`src/rtl/demux_1to2_stream.sv`:
```
// demux_1to2_stream
//   1:2 valid/ready stream demultiplexer. One input stream is steered to
//   output 0 or output 1. The route is picked from sel on the first beat of
//   a packet and then held until the beat flagged last is accepted.
//   Each output has one register stage, so latency is one cycle, and full
//   throughput is kept because a stage can drain and refill on the same edge.
//
// Ports
//   clk, rst_n                    clock (rising edge) and async active-low reset
//   in_data/in_valid/in_last      input beat
//   in_ready                      input beat accepted this cycle (combinational)
//   sel                           route select, sampled only while idle
//   out0_data/valid/last, out0_ready   output 0 stream (registered)
//   out1_data/valid/last, out1_ready   output 1 stream (registered)
//   busy                          1 while a multi-beat packet is in progress
//   route                         current target output
module demux_1to2_stream #(
    parameter int WIDTH = 8
) (
    input  logic             clk,
    input  logic             rst_n,
    input  logic [WIDTH-1:0] in_data,
    input  logic             in_valid,
    input  logic             in_last,
    output logic             in_ready,
    input  logic             sel,
    output logic [WIDTH-1:0] out0_data,
    output logic             out0_valid,
    output logic             out0_last,
    input  logic             out0_ready,
    output logic [WIDTH-1:0] out1_data,
    output logic             out1_valid,
    output logic             out1_last,
    input  logic             out1_ready,
    output logic             busy,
    output logic             route
);

    typedef enum logic [0:0] {
        ST_IDLE   = 1'b0,
        ST_LOCKED = 1'b1
    } state_t;

    state_t           state_r;
    state_t           state_nxt_s;
    logic             route_r;
    logic             route_nxt_s;
    logic             target_s;
    logic             accept_s;
    logic             load0_s;
    logic             load1_s;

    logic [WIDTH-1:0] out0_data_r;
    logic             out0_valid_r;
    logic             out0_last_r;
    logic [WIDTH-1:0] out1_data_r;
    logic             out1_valid_r;
    logic             out1_last_r;

    // Target selection and input handshake; only the target's stage gates in_ready.
    always_comb begin
        target_s = route_r;
        if (state_r == ST_IDLE) begin
            target_s = sel;
        end else begin
            target_s = route_r;
        end
        in_ready = 1'b0;
        if (target_s) begin
            in_ready = !out1_valid_r || out1_ready;
        end else begin
            in_ready = !out0_valid_r || out0_ready;
        end
        accept_s = in_valid && in_ready;
        load0_s  = accept_s && !target_s;
        load1_s  = accept_s && target_s;
    end

    // Next-state logic: lock on a non-last first beat, unlock when last is accepted.
    always_comb begin
        state_nxt_s = state_r;
        route_nxt_s = route_r;
        case (state_r)
            ST_IDLE: begin
                if (accept_s && !in_last) begin
                    state_nxt_s = ST_LOCKED;
                    route_nxt_s = sel;
                end else begin
                    state_nxt_s = ST_IDLE;
                end
            end
            ST_LOCKED: begin
                if (accept_s && in_last) begin
                    state_nxt_s = ST_IDLE;
                end else begin
                    state_nxt_s = ST_LOCKED;
                end
            end
            default: begin
                state_nxt_s = ST_IDLE;
                route_nxt_s = 1'b0;
            end
        endcase
    end

    // FSM state and locked route register.
    always_ff @(posedge clk or negedge rst_n) begin
        if (!rst_n) begin
            state_r <= ST_IDLE;
            route_r <= 1'b0;
        end else begin
            state_r <= state_nxt_s;
            route_r <= route_nxt_s;
        end
    end

    // Output 0 stage: load on accept, clear valid once consumed and not refilled.
    always_ff @(posedge clk or negedge rst_n) begin
        if (!rst_n) begin
            out0_data_r  <= {WIDTH{1'b0}};
            out0_last_r  <= 1'b0;
            out0_valid_r <= 1'b0;
        end else if (load0_s) begin
            out0_data_r  <= in_data;
            out0_last_r  <= in_last;
            out0_valid_r <= 1'b1;
        end else if (out0_ready) begin
            out0_valid_r <= 1'b0;
        end
    end

    // Output 1 stage: same behaviour as output 0, drains independently.
    always_ff @(posedge clk or negedge rst_n) begin
        if (!rst_n) begin
            out1_data_r  <= {WIDTH{1'b0}};
            out1_last_r  <= 1'b0;
            out1_valid_r <= 1'b0;
        end else if (load1_s) begin
            out1_data_r  <= in_data;
            out1_last_r  <= in_last;
            out1_valid_r <= 1'b1;
        end else if (out1_ready) begin
            out1_valid_r <= 1'b0;
        end
    end

    assign out0_data  = out0_data_r;
    assign out0_valid = out0_valid_r;
    assign out0_last  = out0_last_r;
    assign out1_data  = out1_data_r;
    assign out1_valid = out1_valid_r;
    assign out1_last  = out1_last_r;
    assign busy       = (state_r == ST_LOCKED);
    assign route      = target_s;

endmodule

```
`config.mk`:
```
export PLATFORM = ihp-sg13g2
export DESIGN_NAME = demux_1to2_stream
export DESIGN_NICKNAME = d
export VERILOG_FILES = /design/src/rtl/demux_1to2_stream.sv
export SDC_FILE = /design/constraint.sdc
export NUM_CORES = 1
export LEC_CHECK = 0
export BUFFER_PORTS_ARGS = -buffer_cell sg13g2_buf_2
export CAP_MARGIN = 20
export CORE_AREA = 18 18 81 84
export DETAILED_ROUTE_END_ITERATION = 10
export DIE_AREA = 0 0 99 102
export PLACE_DENSITY_LB_ADDON = 0.05
export REMOVE_ABC_BUFFERS = 1
export SLEW_MARGIN = 25
export SYNTH_ARGS = -nofsm -noshare
export SYNTH_HDL_FRONTEND = slang
export SYNTH_SLANG_ARGS = --single-unit
```
`constraint.sdc`:
```
create_clock -name clk -period 2.1 [get_ports clk]
set_input_delay 0.315 -clock clk [delete_from_list [all_inputs] [get_ports clk]]
set_output_delay 0.315 -clock clk [all_outputs]
set_load 0.005 [all_outputs]
```
==> metrics.csv, run 1 <==
stage,metric,value,unit
worst_setup_path,worst-path fanout max,8,
place,dpl hpwl,2390,µm
final_layout,Nets,119,
floorplan,Ports,38,
floorplan,core area,4010,µm²
worst_setup_path,Critical Path Source Type,register,
worst_setup_path,"CP delay by family, top",multiplexers,
place,global placer's final weighted congestion,0.492,
worst_setup_path,Buf/Inv on CP,1,
global_route,Metal4 usage,0,%
detailed_routing,drc violations,0,
power_and_ir_drop,PD cells,730,nW/µm²
worst_setup_path,WP data required,2.18,ns
synth,Most used DFF post-synth,dfrbpq_1,
hold_path,Min-Delay Path Class,in2reg,
sta,max-fanout violation count,0,
clock_tree,hold buffers post-CTS,0,
synth,Syn Area/Cell,27.5,µm²
synth,yosys warns,1,
worst_setup_path,crit path cell chain,mux2_2 > nor3_2 > buf_1 > mux2_1,
worst_setup_path,Setup crit end kind,register,
synth,"Cell Area, Synth",1650,µm²
sta,clock tree skew after final layout,0.00676,ns
worst_setup_path,CP max-delay cell,buf_1,
sta,final hold viol count,0,
synth,"flops & latches, synth",22,
synth,ranking of synthesized cells by area,"dfrbpq_1, mux2_1, buf_8",
synth,synth cell count leaders,"dfrbpq_1, mux2_1, o21ai_1",
detailed_routing,routed vias,590,
clock_tree,Post-CTS Setup Bufs,0,
clock_tree,clock sinks,22,
final_layout,fraction of layout cells with a size suffix above 1,44.2,%
global_route,Tot GR Track Use,4.52,%
power_and_ir_drop,clock share of power,9.2,%
final_layout,# diodes,0,
power_and_ir_drop,P_int,1160,µW
detailed_routing,Iteration-0 DRC Markers,26,
clock_tree,CTS Buf Count,5,
power_and_ir_drop,Sequential Power Share,62.3,%
detailed_routing,post-route ant nets,0,
clock_tree,"Clk Latency, worst-skew pair",0.19,ns
sta,FMAX,0.801,GHz
clock_tree,CTS Buffer Depth,2,
floorplan,DIE HEIGHT,102,µm
global_route,largest net degree at the start of global routing,9,
sta,Slew headroom,88.7,%
floorplan,Rows,17,
power_and_ir_drop,power share of the combinational group,28.5,%
power_and_ir_drop,VDD IR max,3.35,mV
final_layout,P&R area growth vs syn,21.7,%
floorplan,die area,10100,µm²
job,Max Cap Viol,0,
global_route,grt ovf,0,
sta,period utilization,59.5,%
global_route,vias in the first global route,675,
sta,RSZ-0062 raised after global routing,false,
status,status,"complete, no violations",
floorplan,Die Wd,99,µm
global_route,grt Metal2 use,11.5,%
detailed_routing,vias per inst,5.67,
sta,"Setup violations, final",0,
detailed_routing,Pre-Repair DR Iteration Count,3,
sta,Total Neg Setup Slack,0,ns
place,Port Buf Inserts,37,
synth,top-count cell post-synth,dfrbpq_1,
sta,Tmin final,1.25,ns
synth,Synth top area share,65.2,%
global_route,initial antenna violation count,0,
synth,sequential element share of the synthesized area,65.2,%
clock_tree,post-cts resize count,0,
global_route,first-pass GRT wire length,4770,µm
floorplan,Tapcell Cnt,0,
synth,Syn Inst Count,60,
global_route,routing usage on Metal3,6.99,%
power_and_ir_drop,Sw Pwr,306,µW
power_and_ir_drop,P_leak,0.133,µW
worst_setup_path,Critical Path Max Stage Delay,0.25,ns
final_layout,fill count,249,
clock_tree,CTS root buffer,buf_2,
synth,cell taking the most area after synthesis,dfrbpq_1,
detailed_routing,wire per inst,29.1,µm
floorplan,initial core utilization,41.2,%
global_route,gr busiest metal,Metal2,
clock_tree,CTS tree,built,
detailed_routing,"wirelength, routed",3030,µm
sta,worst-margin pin slew,0.284,ns
power_and_ir_drop,Power Total,1470,µW
worst_setup_path,worst setup path category,reg2reg,
synth,"Distinct cells, synth",16,
power_and_ir_drop,Net Sw Frac,20.9,%
clock_tree,Worst-path clk slew,0.06,ns
worst_setup_path,CP arrival,1.33,ns
clock_tree,H-tree Lvls,2,
sta,Final Max Slew Viols,0,
## cells in the final DEF (no fill, tap or decap)
| cell | synthesis | routed |
|---|---|---|
| buf_2 | 0 | 42 |
| dfrbpq_1 | 22 | 22 |
| mux2_1 | 19 | 19 |
| inv_1 | 1 | 3 |
| o21ai_1 | 3 | 3 |
| buf_1 | 1 | 3 |
| mux2_2 | 2 | 2 |
| nor2b_1 | 2 | 2 |
| nand2b_1 | 1 | 1 |
| nand2b_2 | 1 | 1 |
| nor3_2 | 1 | 1 |
| and3_1 | 1 | 1 |
| nor2_1 | 1 | 1 |
| nand3_1 | 1 | 1 |
| nand2_1 | 1 | 1 |
| nor3_1 | 1 | 1 |
## metrics by stage
stage               cells  cell area (µm²)  hold slack [ns]  utilization (%)  setup WS [ns]
floorplan              57             1600            0.289                -          0.895
global placement       97             1960            0.301             48.8          0.781
detailed placement     97             1960            0.304             48.8          0.754
CTS                   104             2010            0.306             50.2          0.839
global route          104             2010            0.291             50.2          0.750
finish                104             2010            0.313             50.2          0.851
## state kept, by name, indices dropped and copies added (netlist names)
name	count
out1_data	8
busy	1
out0_valid	1
out0_last	1
out1_last	1
route_r	1
out1_valid	1
out0_data	8
## power groups by stage
stage	logic [µW]	registers, µW	clock network (µW)
floorplan	209	917	0
global placement	428	925	0
detailed placement	425	927	0
CTS	429	919	140
global route	462	933	156
finish	419	915	135
## cell families (layout without fill, tap and decap cells)
logic type      Yosys count  in the layout  synth area share [%]
mux                      21             21                  23.3
buf+inv                   4             48                  3.62
flops                    22             22                  65.2
simple gates             10             10                  6.26
compound gates            3              3                  1.65
## worst paths after layout
check,slack [ns],to,cells past startpoint,startpoint
setup / recovery,0.85,out0_last,4,busy
hold / removal,0.31,out0_data[4],2,in_data[4]
setup reg to reg,0.85,out0_last,4,busy
hold reg to reg,0.32,out0_data[5],1,out0_data[5]
max in group asynchronous,1.44,out0_valid,2,rst_n
min in group asynchronous,0.36,out0_data[2],1,rst_n
## area by class of cell
type | instances | area, µm² | share of cell area, %
Multi-Input combinational cell | 34 | 515 | 25.6
Clock buffer | 5 | 45.4 | 2.25
Sequential cell | 22 | 1080 | 53.6
Timing Repair Buffer | 40 | 357 | 17.8
Clock inverter | 2 | 10.9 | 0.541
Inverter | 1 | 5.44 | 0.271
## layer usage
layer   routed length (µm)  up-vias
Metal1                   -      315
Metal2                1670      275
Metal3                1360        0
Metal4                   0        0
Metal5                   0        -
Power figures use the tool's default switching activity.
==> run 2: changes to the inputs <==
==> constraint.sdc (replaced) <==
create_clock -name clk -period 1 [get_ports clk]
set_input_delay 0.15 -clock clk [delete_from_list [all_inputs] [get_ports clk]]
set_output_delay 0.15 -clock clk [all_outputs]
set_load 0.005 [all_outputs]
==> run 2 against run 1 <==
The flow now finishes with violations (setup timing). Die area unchanged. Sequential cell count did not move. First-iteration DRC count decreased by 19%. Critical path depth did not move. Hold slack got worse by 0.17 ns. Final area increased by 7.8%. Critical endpoint is now in_ready. Largest power group unchanged.
==> metrics.csv, run 2 (same netlist as run 1, synthesis figures left out) <==
stage,metric,value,unit
worst_setup_path,worst-path fanout max,4,
place,dpl hpwl,2460,µm
power_and_ir_drop,P_int,2600,µW
global_route,grt ovf,0,
floorplan,DIE HEIGHT,102,µm
place,Post-DP Area,2020,µm²
final_layout,fill count,230,
sta,period utilization,106,%
sta,FMAX,0.945,GHz
global_route,vias in the first global route,730,
power_and_ir_drop,Sw Pwr,709,µW
detailed_routing,"wirelength, routed",3270,µm
clock_tree,hold buffers post-CTS,0,
power_and_ir_drop,VDD IR max,15.7,mV
sta,Slew headroom,94.4,%
clock_tree,CTS Buf Count,5,
worst_setup_path,CP arrival,0.91,ns
global_route,largest net degree at the start of global routing,9,
hold_path,WHS Endpoint,out1_data[1],
power_and_ir_drop,Sequential Power Share,57.8,%
global_route,initial antenna violation count,0,
clock_tree,Worst-path clk slew,0.07,ns
worst_setup_path,r2r endpoint,out0_data[0],
floorplan,initial core utilization,41.2,%
worst_setup_path,Critical Path Max Stage Delay,0.21,ns
floorplan,die area,10100,µm²
status,status,finished with violations,
final_layout,# diodes,0,
sta,worst hold slack,0.139,ns
detailed_routing,Pre-Repair DR Iteration Count,4,
power_and_ir_drop,power share of the combinational group,33.0,%
final_layout,"commonest non-fill, non-tap cell in the layout",buf_2,
detailed_routing,wire per inst,28.4,µm
clock_tree,clock sinks,22,
power_and_ir_drop,clock share of power,9.2,%
floorplan,core area,4010,µm²
detailed_routing,post-route ant nets,0,
worst_setup_path,WP data required,0.85,ns
worst_setup_path,Setup crit end kind,output pin,
sta,Tmin final,1.06,ns
place,pre-CTS WS,0.0251,ns
status,failing checks,setup timing,
worst_setup_path,CP max-delay cell,dfrbpq_2,
detailed_routing,routed vias,635,
power_and_ir_drop,P_leak,0.128,µW
hold_path,Hold Crit Depth,2,
worst_setup_path,worst setup path category,reg2out,
final_layout,fraction of layout cells with a size suffix above 1,47.8,%
worst_setup_path,reg2reg path depth,5,
final_layout,most frequent cells in the layout,"buf_2, dfrbpq_1, mux2_1, buf_1, buf_8",
detailed_routing,Iteration-0 DRC Markers,21,
sta,final worst slack,-0.0584,ns
final_layout,Nets,130,
sta,worst-margin pin slew,0.139,ns
worst_setup_path,Critical Path Source Type,register,
clock_tree,CTS Buffer Depth,2,
sta,RSZ-0062 raised after global routing,true,
clock_tree,H-tree Lvls,2,
job,Max Cap Viol,0,
power_and_ir_drop,Net Sw Frac,21.4,%
sta,max-fanout violation count,0,
worst_setup_path,"CP delay by family, top",multiplexers,
floorplan,Ports,38,
place,global placer's final weighted congestion,0.489,
worst_setup_path,crit-path most repeated cell,mux2_2,
global_route,Tot GR Track Use,4.90,%
detailed_routing,vias per inst,5.52,
floorplan,Tapcell Cnt,0,
detailed_routing,drc violations,0,
final_layout,"Design Area, Final",2170,µm²
worst_setup_path,Buf/Inv on CP,2,
worst_setup_path,crit path cell chain,mux2_2 > buf_8 > mux2_2 > buf_2,
hold_path,worst hold start,in_data[1],
power_and_ir_drop,PD cells,1530,nW/µm²
sta,"Setup violations, final",11,
worst_setup_path,Critical R2R Launch,busy,
sta,final hold viol count,0,
sta,clock tree skew after final layout,0.00714,ns
floorplan,Rows,17,
final_layout,P&R area growth vs syn,31.2,%
hold_path,Min-Delay Path Class,in2reg,
clock_tree,"Clk Latency, worst-skew pair",0.20,ns
clock_tree,CTS tree,built,
sta,Final Max Slew Viols,0,
clock_tree,CTS root buffer,buf_2,
worst_setup_path,FF-to-FF setup slack,-0.05,ns
global_route,first-pass GRT wire length,5100,µm
floorplan,Die Wd,99,µm
place,Port Buf Inserts,37,
## run 2: changes by cell type in the layout (fill, tap and decap cells not counted), sizes merged
cell  before  now
buf       45   56
## run 2: how the worst max path moves through the flow
stage / start / to / slack [ns] / cells past startpoint
floorplan: busy / route_r / -0.15 / 4
global placement: busy / out0_data[3] / 0.04 / 4
detailed placement: busy / out0_data[1] / 0.03 / 4
CTS: busy / in_ready / -0.07 / 4
global route: busy / in_ready / -0.12 / 4
finish: busy / in_ready / -0.06 / 4
## run 2: what timing repair did
item,in CTS,in global routing
pin swaps,0,3
setup endpoints to repair,2,21
setup buffers,5,1
gates resized for setup,4,4
## run 2: stage by stage
stage	TNS [ns]	utilization, %	total power (µW)	cells
global placement	0	50.4	2900	102
detailed placement	0	50.4	2910	102
global route	-1.02	54.1	3490	115
finish	-0.381	54.1	3310	115
CTS	-0.394	53.3	3300	114
floorplan	-1.09	-	2360	57
## run 2: layout make-up
class	instances	area (µm²)	share of cell area, %
clock buffer	5	45.4	2.09
inverter	1	5.44	0.251
clock inverter	2	10.9	0.502
timing repair buffer	51	508	23.4
sequential	22	1080	49.8
multi-input combinational	34	519	23.9
## run 2: per-layer routing
layer / routed length (µm) / GRT usage (%)
Metal2: 1840 / 12.2
Metal5: 0 / 0
Metal3: 1400 / 7.84
Metal4: 25 / 0
## run 2: power by group through the flow
stage	Sequential (µW)	Combinational, µW	Clock [µW]
3_5_place_dp	1930	975	0
2_1_floorplan	1920	440	0
5_1_grt	1950	1190	352
4_1_cts	1910	1070	309
6_report	1910	1090	304
3_3_place_gp	1930	965	0
==> run 3: changes to the inputs <==
--- a/config.mk
+++ b/config.mk
@@ -5,11 +5,11 @@
 export SDC_FILE = /design/constraint.sdc
 export NUM_CORES = 1
 export LEC_CHECK = 0
-export BUFFER_PORTS_ARGS = -buffer_cell sg13g2_buf_2
 export CAP_MARGIN = 20
 export CORE_AREA = 18 18 81 84
 export DETAILED_ROUTE_END_ITERATION = 10
 export DIE_AREA = 0 0 99 102
+export DONT_BUFFER_PORTS = 1
 export PLACE_DENSITY_LB_ADDON = 0.05
 export REMOVE_ABC_BUFFERS = 1
 export SLEW_MARGIN = 25
==> run 3 against run 2 <==
The run still ends with setup timing unresolved. Clock-buffer cell count unchanged. Fmax rose by 4.5%. Setup slack improved by 0.045 ns. Global-route usage is 0.16 points lower. Sequential cell count unchanged. Critical path depth decreased by 1. Non-clock buffer count fell by 43. Sequential share of layout area grew 11 points. Clock power is 5% lower. Die area is the same. Critical path type unchanged. Critical endpoint unchanged. Largest cell class unchanged. Largest power group unchanged.
==> metrics.csv, run 3 (same netlist as run 1, synthesis figures left out) <==
stage,metric,value,unit
place,dpl hpwl,2650,µm
sta,max-fanout violation count,0,
clock_tree,clock sinks,22,
floorplan,initial core utilization,41.2,%
final_layout,FF+latch area,1080,µm²
clock_tree,Worst-path clk slew,0.07,ns
clock_tree,CTS Buf Count,5,
floorplan,Ports,38,
place,global placer's final weighted congestion,0.482,
final_layout,multi-input combinational cell area,515,µm²
job,Max Cap Viol,0,
final_layout,"commonest non-fill, non-tap cell in the layout",dfrbpq_1,
final_layout,most frequent cells in the layout,"dfrbpq_1, mux2_1, buf_2",
clock_tree,post-cts resize count,3,
clock_tree,Post-CTS Setup Bufs,0,
sta,final hold viol count,0,
floorplan,Tapcell Cnt,0,
worst_setup_path,WP data required,0.85,ns
floorplan,DIE HEIGHT,102,µm
worst_setup_path,Critical Path Source Type,register,
power_and_ir_drop,PD cells,1670,nW/µm²
sta,"Setup violations, final",3,
worst_setup_path,reg2reg path depth,5,
global_route,Tot GR Track Use,4.75,%
final_layout,fraction of layout cells with a size suffix above 1,20.8,%
global_route,vias in the first global route,545,
sta,worst-margin pin slew,0.126,ns
clock_tree,CTS Buffer Depth,2,
final_layout,# diodes,0,
worst_setup_path,FF-to-FF setup slack,-0.01,ns
clock_tree,hold buffers post-CTS,0,
worst_setup_path,worst-path fanout max,4,
floorplan,core area,4010,µm²
sta,FMAX,0.987,GHz
floorplan,Die Wd,99,µm
place,pre-CTS WS,-0.00127,ns
global_route,first-pass GRT wire length,4700,µm
place,Port Buf Inserts,0,
detailed_routing,post-route ant nets,0,
final_layout,Nets,87,
final_layout,P&R area growth vs syn,7.03,%
detailed_routing,wire per inst,46.2,µm
final_layout,fill count,229,
clock_tree,CTS root buffer,buf_2,
floorplan,Rows,17,
global_route,initial antenna violation count,0,
worst_setup_path,worst setup path category,reg2out,
sta,RSZ-0062 raised after global routing,true,
detailed_routing,routed vias,538,
worst_setup_path,CP arrival,0.86,ns
detailed_routing,Pre-Repair DR Iteration Count,3,
detailed_routing,vias per inst,7.47,
final_layout,"Design Area, Final",1770,µm²
sta,clock tree skew after final layout,0.00977,ns
floorplan,die area,10100,µm²
hold_path,Min-Delay Path Class,in2async,
worst_setup_path,Critical R2R Launch,busy,
detailed_routing,drc violations,0,
global_route,largest net degree at the start of global routing,23,
sta,period utilization,101,%
detailed_routing,Iteration-0 DRC Markers,20,
place,Post-DP Area,1680,µm²
clock_tree,CTS tree,built,
sta,final worst slack,-0.0132,ns
power_and_ir_drop,VDD IR max,5.49,mV
status,failing checks,setup timing,
clock_tree,H-tree Lvls,2,
sta,Tmin final,1.01,ns
global_route,grt ovf,0,
worst_setup_path,Setup crit end kind,output pin,
status,status,finished with violations,
detailed_routing,"wirelength, routed",3320,µm
sta,Slew headroom,95.0,%
sta,Final Max Slew Viols,0,
power_and_ir_drop,P_leak,0.151,µW
clock_tree,"Clk Latency, worst-skew pair",0.20,ns
worst_setup_path,r2r endpoint,route_r,
[run 3: cell types whose count changed in the layout (fill, tap and decap cells not counted)]
cell	delta
buf_1	-4
nor2b_1	+1
buf_8	-2
buf_4	+3
nor2b_2	-1
buf_2	-40
[run 3: worst max-delay path by stage]
stage                     startpoint            to  slack (ns)  cells after the start
after floorplan                 busy       route_r       -0.15                      4
after global placement          busy  out1_data[0]        0.07                      5
after detailed placement        busy  out1_data[0]      -0.001                      5
after CTS                       busy      in_ready       -0.02                      3
after global routing            busy      in_ready       -0.07                      3
final                           busy      in_ready       -0.01                      3
[run 3: layout make-up]
class | instances | share of cell area, %
Sequential cell | 22 | 61.0
Clock inverter | 2 | 0.615
Inverter | 1 | 0.308
Clock buffer | 5 | 2.56
Multi-Input combinational cell | 34 | 29.1
Timing Repair Buffer | 8 | 6.36
[run 3: power breakdown]
part	total [µW]	internal, µW	switching, µW
clock network	289	106	183
logic	657	438	219
registers	2010	1780	232
[run 3: worst max-delay path, stage by stage (launching register included)]
cell      delay, ns
dfrbpq_2       0.21
mux2_2         0.21
buf_8          0.10
mux2_2         0.15
[run 3: metal layers]
layer	track usage [%]	up-vias	wire length [µm]
Metal4	0	0	72
Metal3	6.28	16	1240
Metal2	13.4	272	2010
Metal1	-	250	-
Metal5	0	-	0
[run 3: per-stage QoR]
| stage | cells | util, % | TNS (ns) | power [µW] | hold slack [ns] |
|---|---|---|---|---|---|
| global route | 72 | 44.1 | -0.318 | 3090 | 0.0201 |
| detailed placement | 65 | 42.0 | -0.00127 | 2650 | 0.258 |
| CTS | 72 | 43.8 | -0.0200 | 2970 | 0.0478 |
| floorplan | 57 | - | -1.09 | 2360 | 0.247 |
| finish | 72 | 44.1 | -0.0251 | 2960 | 0.0413 |
| global placement | 65 | 42.0 | 0 | 2590 | 0.257 |
